==> config.mk <==
export PLATFORM = asap7
export DESIGN_NAME = telemetry_framer
export DESIGN_NICKNAME = d
export VERILOG_FILES = /design/src/rtl/telemetry_pkg.sv /design/src/rtl/rate_tick.sv /design/src/rtl/telemetry_framer.sv
export SDC_FILE = /design/constraint.sdc
export NUM_CORES = 1
export LEC_CHECK = 0
export BUFFER_PORTS_ARGS = -buffer_cell BUFx2_ASAP7_75t_R
export CORE_ASPECT_RATIO = 0.9
export CORE_MARGIN = 1
export CORE_UTILIZATION = 44
export CORNER = TC
export CTS_CLUSTER_DIAMETER = 20
export CTS_CLUSTER_SIZE = 16
export DETAILED_ROUTE_END_ITERATION = 7
export GPL_ROUTABILITY_DRIVEN = 0
export SETUP_SLACK_MARGIN = 2.0
export SLEW_MARGIN = 20
export SYNTH_ARGS = -nofsm -noshare
export SYNTH_HDL_FRONTEND = slang
export SYNTH_SLANG_ARGS = --single-unit
==> constraint.sdc <==
# times in ps, capacitances in fF
create_clock -name c50m -period 1365 [get_ports c50m]
set_clock_uncertainty 20 [all_clocks]
set_input_delay 68.25 -clock c50m [delete_from_list [all_inputs] [get_ports c50m]]
set_output_delay 68.25 -clock c50m [all_outputs]
set_load 3 [all_outputs]
==> src/rtl/telemetry_pkg.sv <==
`default_nettype none
// ============================================================================
//  Module      : telemetry_pkg
//  Description : Shared types and frame layout constants for the telemetry
//                framer.
//  Revision    : 1.0 - initial release
// ============================================================================
package telemetry_pkg;

  typedef enum logic [1:0] {
    IDLE = 2'd0,
    LOAD = 2'd1,
    SEND = 2'd2
  } frame_state_t;

  localparam int         FRAME_LEN    = 11;
  localparam logic [7:0] PAYLOAD_LEN  = 8'h08;
  localparam logic [7:0] DEFAULT_SYNC = 8'hA5;

  // Byte positions inside a frame
  localparam logic [3:0] IDX_SYNC     = 4'd0;
  localparam logic [3:0] IDX_LEN      = 4'd1;
  localparam logic [3:0] IDX_SPEED    = 4'd2;
  localparam logic [3:0] IDX_HR       = 4'd3;
  localparam logic [3:0] IDX_CAP      = 4'd4;
  localparam logic [3:0] IDX_PITCH_HI = 4'd5;
  localparam logic [3:0] IDX_PITCH_LO = 4'd6;
  localparam logic [3:0] IDX_ASSIST   = 4'd7;
  localparam logic [3:0] IDX_ADC_HI   = 4'd8;
  localparam logic [3:0] IDX_ADC_LO   = 4'd9;
  localparam logic [3:0] IDX_CSUM     = 4'(FRAME_LEN - 1);

endpackage
`default_nettype wire

==> src/rtl/rate_tick.sv <==
`default_nettype none
// ============================================================================
//  Module      : rate_tick
//  Description : Free-running period counter producing a one-cycle tick every
//                PERIOD cycles while enabled; held at zero when disabled.
//  Revision    : 1.0 - initial release
// ============================================================================
module rate_tick #(
  parameter int PERIOD = 100
) (
  input  logic clk,
  input  logic rst,
  input  logic enable,
  output logic tick
);

  localparam int             CW   = (PERIOD > 1) ? $clog2(PERIOD) : 1;
  localparam logic [CW-1:0]  LAST = CW'(PERIOD - 1);

  logic [CW-1:0] count;

  // Count 0..PERIOD-1 while enabled, wrap on the tick, park at zero otherwise
  always_ff @(posedge clk or posedge rst) begin
    if (rst) begin
      count <= '0;
    end else if (!enable) begin
      count <= '0;
    end else if (count == LAST) begin
      count <= '0;
    end else begin
      count <= count + 1'b1;
    end
  end

  assign tick = enable && (count == LAST);

endmodule
`default_nettype wire

==> src/rtl/telemetry_framer.sv <==
`default_nettype none
// ============================================================================
//  Module      : telemetry_framer
//  Description : Periodically snapshots sensor/motor fields and serializes
//                them as an 11-byte checksummed frame over a byte-wide
//                valid/ready handshake toward the UART transmitter.
//  Revision    : 1.0 - initial release
// ============================================================================
module telemetry_framer
  import telemetry_pkg::*;
#(
  parameter int         CLK_HZ    = 50_000_000,
  parameter int         FRAME_HZ  = 10,
  parameter logic [7:0] SYNC_BYTE = DEFAULT_SYNC
) (
  input  logic        c50m,
  input  logic        reset,
  input  logic        enable,
  input  logic [7:0]  speed,
  input  logic [7:0]  heart_rate,
  input  logic [7:0]  heart_cap,
  input  logic [9:0]  pitch,
  input  logic [7:0]  assist,
  input  logic [11:0] adc_phase,
  output logic [7:0]  byte_out,
  output logic        byte_valid,
  input  logic        byte_ready,
  output logic        frame_busy,
  output logic [7:0]  overrun_count
);

  // Frame period in clocks; expected to be at least 64
  localparam int PERIOD = CLK_HZ / FRAME_HZ;

  logic tick;

  rate_tick #(.PERIOD(PERIOD)) u_rate_tick (
    .clk    (c50m),
    .rst    (reset),
    .enable (enable),
    .tick   (tick)
  );

  frame_state_t state;
  logic [3:0]   idx;        // index of the byte currently on byte_out
  logic [7:0]   sum;        // running sum of accepted bytes 1..idx-1
  logic [7:0]   snap_speed, snap_hr, snap_cap, snap_assist;
  logic [9:0]   snap_pitch;
  logic [11:0]  snap_adc;

  logic [3:0]   sel;
  logic [7:0]   sum_next;
  logic [7:0]   mux_byte;

  // Select the next byte to present; the checksum folds in the byte being
  // accepted this cycle so byte 10 is ready right after byte 9 is taken
  always_comb begin
    sum_next = sum;
    if (idx != IDX_SYNC) begin
      sum_next = sum + byte_out;
    end
    sel = (state == SEND) ? (idx + 4'd1) : IDX_SYNC;
    case (sel)
      IDX_SYNC:     mux_byte = SYNC_BYTE;
      IDX_LEN:      mux_byte = PAYLOAD_LEN;
      IDX_SPEED:    mux_byte = snap_speed;
      IDX_HR:       mux_byte = snap_hr;
      IDX_CAP:      mux_byte = snap_cap;
      IDX_PITCH_HI: mux_byte = {6'b0, snap_pitch[9:8]};
      IDX_PITCH_LO: mux_byte = snap_pitch[7:0];
      IDX_ASSIST:   mux_byte = snap_assist;
      IDX_ADC_HI:   mux_byte = {4'b0, snap_adc[11:8]};
      IDX_ADC_LO:   mux_byte = snap_adc[7:0];
      IDX_CSUM:     mux_byte = 8'd0 - sum_next;
      default:      mux_byte = 8'd0;
    endcase
  end

  // Frame FSM: snapshot on tick, present bytes under handshake, count drops
  always_ff @(posedge c50m or posedge reset) begin
    if (reset) begin
      state         <= IDLE;
      idx           <= 4'd0;
      sum           <= 8'd0;
      byte_out      <= 8'd0;
      byte_valid    <= 1'b0;
      frame_busy    <= 1'b0;
      overrun_count <= 8'd0;
      snap_speed    <= 8'd0;
      snap_hr       <= 8'd0;
      snap_cap      <= 8'd0;
      snap_pitch    <= 10'd0;
      snap_assist   <= 8'd0;
      snap_adc      <= 12'd0;
    end else begin
      if (tick && (state != IDLE) && (overrun_count != 8'hFF)) begin
        overrun_count <= overrun_count + 8'd1;
      end
      case (state)
        IDLE: begin
          if (tick) begin
            snap_speed  <= speed;
            snap_hr     <= heart_rate;
            snap_cap    <= heart_cap;
            snap_pitch  <= pitch;
            snap_assist <= assist;
            snap_adc    <= adc_phase;
            sum         <= 8'd0;
            idx         <= 4'd0;
            frame_busy  <= 1'b1;
            state       <= LOAD;
          end
        end
        LOAD: begin
          byte_out   <= mux_byte;
          byte_valid <= 1'b1;
          idx        <= IDX_SYNC;
          state      <= SEND;
        end
        SEND: begin
          if (byte_valid && byte_ready) begin
            sum <= sum_next;
            if (idx == IDX_CSUM) begin
              byte_valid <= 1'b0;
              frame_busy <= 1'b0;
              state      <= IDLE;
            end else begin
              idx      <= idx + 4'd1;
              byte_out <= mux_byte;
            end
          end
        end
        default: state <= IDLE;
      endcase
    end
  end

endmodule
`default_nettype wire

==> results_dict.tcl, run 1 <==
set metrics [dict create \
    power.clock.fraction 0.395 \
    fin_crit_sh 0.364 \
    p_comb_frac 0.082 \
    rr_endpoint "byte_out[7]$_DFFE_PP0P_" \
    postCtsSetupBuffers 0 \
    drv_cap 0 \
    antenna_cells 0 \
    htree_levels 3 \
    crit_path_end_kind "register" \
    root_buffer "BUFx4" \
    fp-row-count 49 \
    post-dp-hpwl_mm 1.31 \
    viasPerCell 7.04 \
    synth.distinct_cells 32 \
    core-area_um2 196 \
    tns_ps 0 \
    required_ps 1398 \
    wire_per_inst_um 2.04 \
    cp_max_fo 17 \
    p_leak_nw 91.1 \
    rsz0062_at_grt "false" \
    grt_max_degree 76 \
    start_util 0.445 \
    worst_slew_margin_rel 0.296 \
    finalSetupViolations 0 \
    synthCells 589 \
    nNetsFinal 877 \
    synth.ff_latch_count 109 \
    power_mw 0.133 \
    insertion_delay_ps 71 \
    synthFlopType "DFFASRHQNx1" \
    fp.dieW_um 16.8 \
    final_cells 921 \
    syn_area_per_cell_um2 0.148 \
    r2r_slack_ps 868 \
    synth-seq-area-share 0.474 \
    grt_util_all_layers 0.0905 \
    post-route-drc-count 0 \
    pin_count 76 \
    grt_pass1_wl_mm 2.99 \
    power.internal_mw 0.0912 \
    power-per-cell-area_nw_per_um2 1260 \
    routed-via-count 6483 \
    power.switching_mw 0.0413 \
    ir_drop_uv 754 \
    status "finished, final reports clean" \
    async_flop_share 1.00 \
    reg2reg_from "idx[0]$_DFFE_PP0P_" \
    criticalPathCategory "reg2reg" \
    tightest_slew_ps 225 \
    syn-cell-area_um2 87.1 \
    overflow 0 \
    numPlacedInstances 848 \
    fp.dieArea_um2 258 \
    hold_path_class "in2async" \
    ant_nets 0 \
    cp_data_arrival_time_ps 529 \
    grt_pass1_vias 6012 \
    die_h_um 15.3 \
    holdWs_ps 9.17 \
    reg2reg_depth 8 \
    cts_tree "built" \
    totalWireLength_mm 1.88 \
    period_minus_slack_ps 497 \
    clk_pin_slew_ps 33 \
    drt_iter0_markers 188 \
    syn_to_final_growth_pct 21.0 \
    yosys_warnings 1 \
    seq_power_share 0.523 \
    dr.pass1.iters 4 \
    port_buffers 75 \
    max_freq_mhz 2010 \
    hold_viol_final 0 \
    swShare 0.311 \
    startpoint_type "register" \
    cts.sinks 109 \
    slew_violations 0 \
    layout-drive-gt1-share 0.371 \
    numCtsBuffers 9 \
    cts_buffer_depth 2 \
    startpoint "idx[0]$_DFFE_PP0P_" \
]
-- synthesized netlist by cell type, drive strengths merged, types with 9 or more instances --
cell type,n,share of area
DFFASRHQN,109,0.47
NAND2,86,0.086
OA21,61,0.071
INV,48,0.024
AND3,35,0.035
OR3,34,0.034
BUF,25,0.021
AO21,22,0.022
OR2,19,0.019
XNOR2,17,0.031
AND2,16,0.016
NOR2,15,0.015
OA211,14,0.019
OR4,14,0.016
OA222,10,0.020
OA22,10,0.017
OAI21,10,0.013
AND4,9,0.011
-- sequential cells by signal (all words and copies together) (netlist names) --
name and cells:
byte_out 8, byte_valid 1, frame_busy 1, idx 4, overrun_count 8, snap_adc 12, snap_assist 8, snap_cap 8
snap_hr 8, snap_pitch 10, snap_speed 8, state 2, sum 8, u_rate_tick.count 23
-- cells in the final DEF (no fill, tap or decap), drive strengths merged --
cell and n:
AND4 9, OA222 10, AND2 16, NOR3 2, NOR2 15, NAND2 86
XOR2 2, INV 52, OR4 14, OA21 61, AOI21 5, MAJ 5
OR5 5, OA211 14, CKINVDC 2, XNOR2 17, AO221 1, AOI22 3
OAI22 1, OAI21 10, OR3 34, FA 1, NAND3 2, AO21 22
AND3 35, DFFASRHQN 109, TIEHI 109, BUF 145, OA22 10, OR2 19
AND5 5, AOI211 2
-- metrics by stage --
| stage | util | area [µm²] | worst slack (ps) |
|---|---|---|---|
| 2_1_floorplan | - | 91.8 | 910 |
| 3_3_place_gp | 0.504 | 98.6 | 885 |
| 3_5_place_dp | 0.504 | 98.6 | 877 |
| 4_1_cts | 0.535 | 105 | 873 |
| 5_1_grt | 0.539 | 105 | 857 |
| 6_report | 0.539 | 105 | 868 |
-- worst max-delay path by stage --
stage	end	cells past startpoint
2_1_floorplan	u_rate_tick.count[22]$_DFF_PP0_	8
3_3_place_gp	byte_out[6]$_DFFE_PP0P_	8
3_5_place_dp	byte_out[6]$_DFFE_PP0P_	8
4_1_cts	byte_out[7]$_DFFE_PP0P_	8
5_1_grt	byte_out[7]$_DFFE_PP0P_	8
6_report	byte_out[7]$_DFFE_PP0P_	8
-- routing by layer --
layer / up-vias / track usage / wire length [µm] / part of all wire
M1: 2398 / - / - / -
M2: 3670 / 0.218 / 774 / 0.41
M3: 356 / 0.175 / 891 / 0.47
M4: 59 / 0.0301 / 161 / 0.086
M5: 0 / 0.0199 / 52 / 0.028
M6: 0 / 0 / 0 / 0
M7: - / 0 / 0 / 0
-- kinds of logic (layout without fill, tap and decap cells) --
group	Yosys count	after routing	synth area share
xor+xnor	19	19	0.0351
flops	109	109	0.474
simple gates	242	242	0.254
fa+ha+maj	6	6	0.00987
buf+inv	73	199	0.0450
compound gates	139	139	0.182
other cells	1	109	0.000502
-- area by class of cell --
cell class | instances | area (µm²)
Inverter | 48 | 2.13
Tap cell | 98 | 2.86
Sequential cell | 109 | 41.3
Multi-Input combinational cell | 406 | 41.8
Clock buffer | 10 | 1.09
Fill cell | 1049 | 90.3
Timing Repair Buffer | 135 | 10.4
Clock inverter | 6 | 1.06
Tie cell | 109 | 4.77
-- worst max-delay path: stages, from the launching register on --
cell and delay (ps):
DFFASRHQNx1 106, AND4x1 105, NOR2x1 33, XNOR2x2 36, OR3x1 46, OR4x1 48, OR2x2 27, XOR2x2 32
OA21x2 20
-- what timing repair did --
item | in CTS | in global routing
gates resized for setup | 0 | 0
hold endpoints to repair | 84 | 0
hold buffers | 55 | 0
-- power by group through the flow --
stage	logic, mW	registers, mW	clock network (mW)
global placement	0.00812	0.0719	0
finish	0.0108	0.0694	0.0524
floorplan	0.00450	0.0723	0
detailed placement	0.00814	0.0720	0
CTS	0.0108	0.0694	0.0532
global route	0.0116	0.0694	0.0557
Note: power is estimated with default switching activity, not from simulation.
==> run 2: changes to the inputs <==
clock period = 510 ps   (was 1365 ps; I/O delays follow)
==> run 2 against run 1 <==
Compared with the run above: the run now ends with negative hold slack unresolved; clock-buffer cell count is 2 higher; sequential power increased to 2.7 times the previous value; power rose to 2.8 times the previous value; final area grew 9.3%; clock power grew to 2.8 times the previous value; sequential share of layout area shrank 3.3 points; register-to-register slack worse by 820 ps; setup slack worse by 820 ps; final cell count increased by 15%; utilization rose by 5.0 points; routed wire length rose by 5.6%; critical endpoint unchanged.
==> results_dict.tcl, run 2 (synthesis gave the netlist of run 1 again) <==
set metrics [dict create \
    final_cells 1059 \
    routed-via-count 6994 \
    m3WireLength_um 999 \
    reg.largest.list "u_rate_tick.count (23), snap_adc (12), snap_pitch (10)" \
    antenna_cells 0 \
    grt_util_all_layers 0.0937 \
    insertion_delay_ps 70 \
    rsz0062_at_grt "false" \
    viasPerCell 6.60 \
    largest-register "u_rate_tick.count" \
    post_cts_resized 0 \
    overflow 0 \
    post-route-drc-count 0 \
    largest_reg_flops 23 \
    power-per-cell-area_nw_per_um2 3220 \
    clk_pin_slew_ps 31 \
    final_cell_mix "BUFx2, DFFASRHQNx1, TIEHIx1, NAND2x1, OA21x2" \
    dr.pass1.iters 4 \
    cts.sinks 109 \
    period_minus_slack_ps 463 \
    layout-drive-gt1-share 0.461 \
    cts_tree "built" \
    syn_to_final_growth_pct 32.3 \
    ant_nets 0 \
    nNetsFinal 1015 \
    grt_max_degree 90 \
    core-area_um2 196 \
    fp-row-count 49 \
    fp.dieW_um 16.8 \
    tns_ps 0 \
    drv_cap 0 \
    numCtsBuffers 9 \
    p_leak_nw 104 \
    drt_iter0_markers 106 \
    fin_crit_sh 0.909 \
    wl_m2_um 751 \
    cp_data_arrival_time_ps 495 \
    worst_slew_margin_rel 0.305 \
    highest_layer "M5" \
    start_util 0.445 \
    hold_path_class "in2async" \
    postCtsSetupBuffers 0 \
    totalWireLength_mm 1.98 \
    criticalPathCategory "reg2reg" \
    htree_levels 3 \
    post-dp-hpwl_mm 1.33 \
    final_common_cell "BUFx2" \
    startpoint_type "register" \
    holdWs_ps -0.525 \
    wl_m4_um 183 \
    cp_max_fo 5 \
    status "finished, violations left" \
    pin_count 76 \
    crit_path_end_kind "register" \
    max_freq_mhz 2160 \
    failed_checks "negative hold slack" \
    cts_buffer_depth 2 \
    grt_pass1_wl_mm 3.13 \
    die_h_um 15.3 \
    tightest_slew_ps 222 \
    numPlacedInstances 854 \
    grt_pass1_vias 6438 \
    slew_violations 0 \
    required_ps 541 \
    port_buffers 75 \
    root_buffer "BUFx4" \
    ir_drop_uv 1850 \
    finalSetupViolations 0 \
    fp.dieArea_um2 258 \
    hold_viol_final 1 \
    wire_per_inst_um 1.87 \
]
## run 2: critical path: stages (launching register included)
cell and delay [ps]:
DFFASRHQNx1 80, OR2x2 32, INVx1 12, FAx1 33, XNOR2x2 44, NOR2x1 12, XNOR2x2 42, OR3x1 46
OR4x1 47, OR2x2 26, XOR2x2 32, OA21x2 20
## run 2: final timing paths
check                                             endpoint  slack [ps]  cells past startpoint               startpoint
max                                byte_out[7]$_DFFE_PP0P_          47                     11  byte_out[0]$_DFFE_PP0P_
min                        u_rate_tick.count[10]$_DFF_PP0_        -0.5                      5                    reset
max reg2reg                        byte_out[7]$_DFFE_PP0P_          47                     11  byte_out[0]$_DFFE_PP0P_
min reg2reg                        snap_adc[3]$_DFFE_PP0P_          36                      1  snap_adc[3]$_DFFE_PP0P_
max in group asynchronous          snap_adc[2]$_DFFE_PP0P_         400                      5                    reset
min in group c50m               snap_assist[2]$_DFFE_PP0P_           4                      5                assist[2]
## run 2: per-layer routing
metal | global-route usage | up-vias
M7 | 0 | -
M6 | 0 | 0
M5 | 0.0193 | 0
M4 | 0.0285 | 53
M3 | 0.191 | 400
M2 | 0.218 | 3868
M1 | - | 2673
## run 2: stage by stage
stage          instance area (µm²)  setup slack (ps)  hold slack (ps)   util  total power, mW
3_5_place_dp                  99.4              51.3             21.9  0.508            0.214
4_1_cts                        114              47.5            0.412  0.581            0.371
2_1_floorplan                 91.8              54.8             7.13      -            0.205
6_report                       115              46.6           -0.525  0.589            0.371
5_1_grt                        115              35.0            0.105  0.589            0.383
3_3_place_gp                  99.4              56.4             21.7  0.508            0.214
## run 2: where the power goes
group          switching (mW)  leakage [nW]  internal [mW]
sequential           0.000764          19.8          0.185
clock                  0.0893          2.34         0.0562
combinational          0.0191          82.0         0.0203
## run 2: cell type report
| cell class | instances | area (µm²) |
|---|---|---|
| Timing Repair Buffer | 273 | 20.3 |
| Clock inverter | 4 | 0.671 |
| Tie cell | 109 | 4.77 |
| Clock buffer | 12 | 1.40 |
| Fill cell | 1023 | 80.5 |
| Sequential cell | 109 | 41.3 |
| Inverter | 48 | 2.13 |
| Tap cell | 98 | 2.86 |
| Multi-Input combinational cell | 406 | 41.8 |
## run 2: repair_timing
| action | 4_1_cts | 5_1_grt |
|---|---|---|
| hold buffers | 168 | 21 |
| endpoints found under the hold margin | 89 | 21 |
| endpoints found under the setup margin | 0 | 0 |
==> run 3: changes to the inputs <==
CORE_MARGIN = unset   (was 1)
CORE_UTILIZATION = 30   (was 44)
HOLD_SLACK_MARGIN = 8.0   (was unset)
==> run 3 against run 2 <==
Compared with the run above: the run now ends clean; worst hold slack improved by 15 ps; clock-buffer cell count fell by 3; largest cell class unchanged; sequential cell count did not move; non-clock buffer count rose by 37; final area rose by 2.9%; first-iteration DRC count rose by 18%; via count rose by 2.0%; routed wire length rose by 5.1%; fmax rose by 0.31%; highest routed layer unchanged.
==> results_dict.tcl, run 3 (synthesis gave the netlist of run 1 again) <==
set metrics [dict create \
    dr.pass1.iters 4 \
    final_area_um2 119 \
    antenna_cells 0 \
    startpoint_type "register" \
    cts.sinks 109 \
    fill_cells 1390 \
    hold_viol_final 0 \
    root_buffer "BUFx4" \
    p_leak_nw 106 \
    regArea_um2 41.3 \
    grt_util_all_layers 0.0673 \
    port_buffers 75 \
    fp-row-count 59 \
    largest_reg_flops 23 \
    clk_pin_slew_ps 33 \
    insertion_delay_ps 72 \
    power_mw 0.370 \
    largest-register "u_rate_tick.count" \
    post-route-drc-count 0 \
    numPlacedInstances 874 \
    layout-drive-gt1-share 0.481 \
    r2r_slack_ps 48 \
    period_minus_slack_ps 462 \
    pin_count 76 \
    cp_data_arrival_time_ps 496 \
    worst_slew_margin_rel 0.445 \
    drv_cap 0 \
    max_freq_mhz 2160 \
    numCtsBuffers 9 \
    wire_per_inst_um 1.87 \
    slowest_delay_ps 81 \
    multiInputGateArea_um2 41.8 \
    tns_ps 0 \
    viasPerCell 6.39 \
    core-area_um2 286 \
    power-per-cell-area_nw_per_um2 3120 \
    start_util 0.305 \
    die_h_um 18.2 \
    htree_levels 3 \
    fp.dieW_um 20.0 \
    cp_max_fo 6 \
    grt_pass1_wl_mm 3.17 \
    cp_slowest_cell "DFFASRHQNx1" \
    crit_path_end_kind "register" \
    hold_path_class "in2async" \
    post_dp_cell_area_um2 99.9 \
    cts_tree "built" \
    ant_nets 0 \
    drt_iter0_markers 125 \
    fin_crit_sh 0.906 \
    critPathTopFamily "simple AND/OR/NAND/NOR gates" \
    final_common_cell "BUFx2" \
    path_buf_inv 0 \
    grt_max_degree 71 \
    nNetsFinal 1052 \
    rsz0062_at_grt "false" \
    status "finished, final reports clean" \
    overflow 0 \
    required_ps 544 \
    crit_chain "OR5x1 -> OR5x1 -> OR4x1 -> OR4x1 -> OR3x1 -> OR3x1 -> XNOR2x1 -> AND2x2" \
    post-dp-hpwl_mm 1.37 \
    final_util 0.415 \
    syn_to_final_growth_pct 36.1 \
    criticalPathCategory "reg2reg" \
    ir_drop_uv 1340 \
    finalSetupViolations 0 \
    routed-via-count 7132 \
    totalWireLength_mm 2.09 \
    tightest_slew_ps 178 \
    fp.dieArea_um2 363 \
    cts_buffer_depth 2 \
    slew_violations 0 \
    reg.largest.list "u_rate_tick.count (23), snap_adc (12), snap_pitch (10)" \
    final_cell_mix "BUFx2, DFFASRHQNx1, TIEHIx1, NAND2x1, OA21x2" \
    final_cells 1116 \
    grt_pass1_vias 6370 \
]
run 3: changes by cell type in the layout (fill, tap and decap cells not counted), sizes merged:
cell / before / now
CKINVDC: 1 / 2
BUF: 285 / 319
INV: 51 / 53
run 3: metal layers:
metal	vias up	routed length [µm]	global-route usage
M1	2747	-	-
M2	3998	855	0.162
M3	337	1050	0.136
M4	50	137	0.0151
M5	0	42	0.0148
M6	0	0	0
M7	-	0	0
run 3: layout make-up:
cell class	instances	share of cell area
multi-input combinational	406	0.353
timing repair buffer	310	0.193
sequential	109	0.349
tap	118	0.0290
tie	109	0.0402
clock buffer	9	0.00775
clock inverter	7	0.0105
inverter	48	0.0180
run 3: per-stage QoR:
step / setup slack [ps] / hold WS (ps)
CTS: 48.1 / -0.218
finish: 48.1 / 14.4
global placement: 55.5 / 32.6
global route: 34.6 / 12.3
floorplan: 54.8 / 7.13
detailed placement: 51.8 / 32.7
run 3: final timing paths:
check / start / to / cells past startpoint
setup reg to reg: u_rate_tick.count[0]$_DFF_PP0_ / u_rate_tick.count[22]$_DFF_PP0_ / 8
setup / recovery: u_rate_tick.count[0]$_DFF_PP0_ / u_rate_tick.count[22]$_DFF_PP0_ / 8
max in group asynchronous: reset / overrun_count[0]$_DFFE_PP0P_ / 6
hold / removal: reset / u_rate_tick.count[16]$_DFF_PP0_ / 6
min in group c50m: byte_ready / sum[3]$_DFFE_PP0P_ / 4
hold reg to reg: overrun_count[7]$_DFFE_PP0P_ / overrun_count[7]$_DFFE_PP0P_ / 1
run 3: timing repair:
item | 4_1_cts | 5_1_grt
hold buffers | 179 | 47
hold endpoints to repair | 115 | 47
setup buffers | 0 | 0
resized for setup | 0 | 0
run 3: worst reg2reg max path: stages (launching register included):
cell and delay, ps:
DFFASRHQNx1 81, OR5x1 50, OR5x1 66, OR4x1 58, OR4x1 53, OR3x1 44, OR3x1 40, XNOR2x1 14
AND2x2 21
run 3: power breakdown:
group	total [mW]	leakage, nW	internal, mW	switching [mW]
Combinational	0.0443	84.4	0.0237	0.0206
Clock	0.140	2.12	0.0426	0.0973
Sequential	0.186	19.8	0.185	0.000710
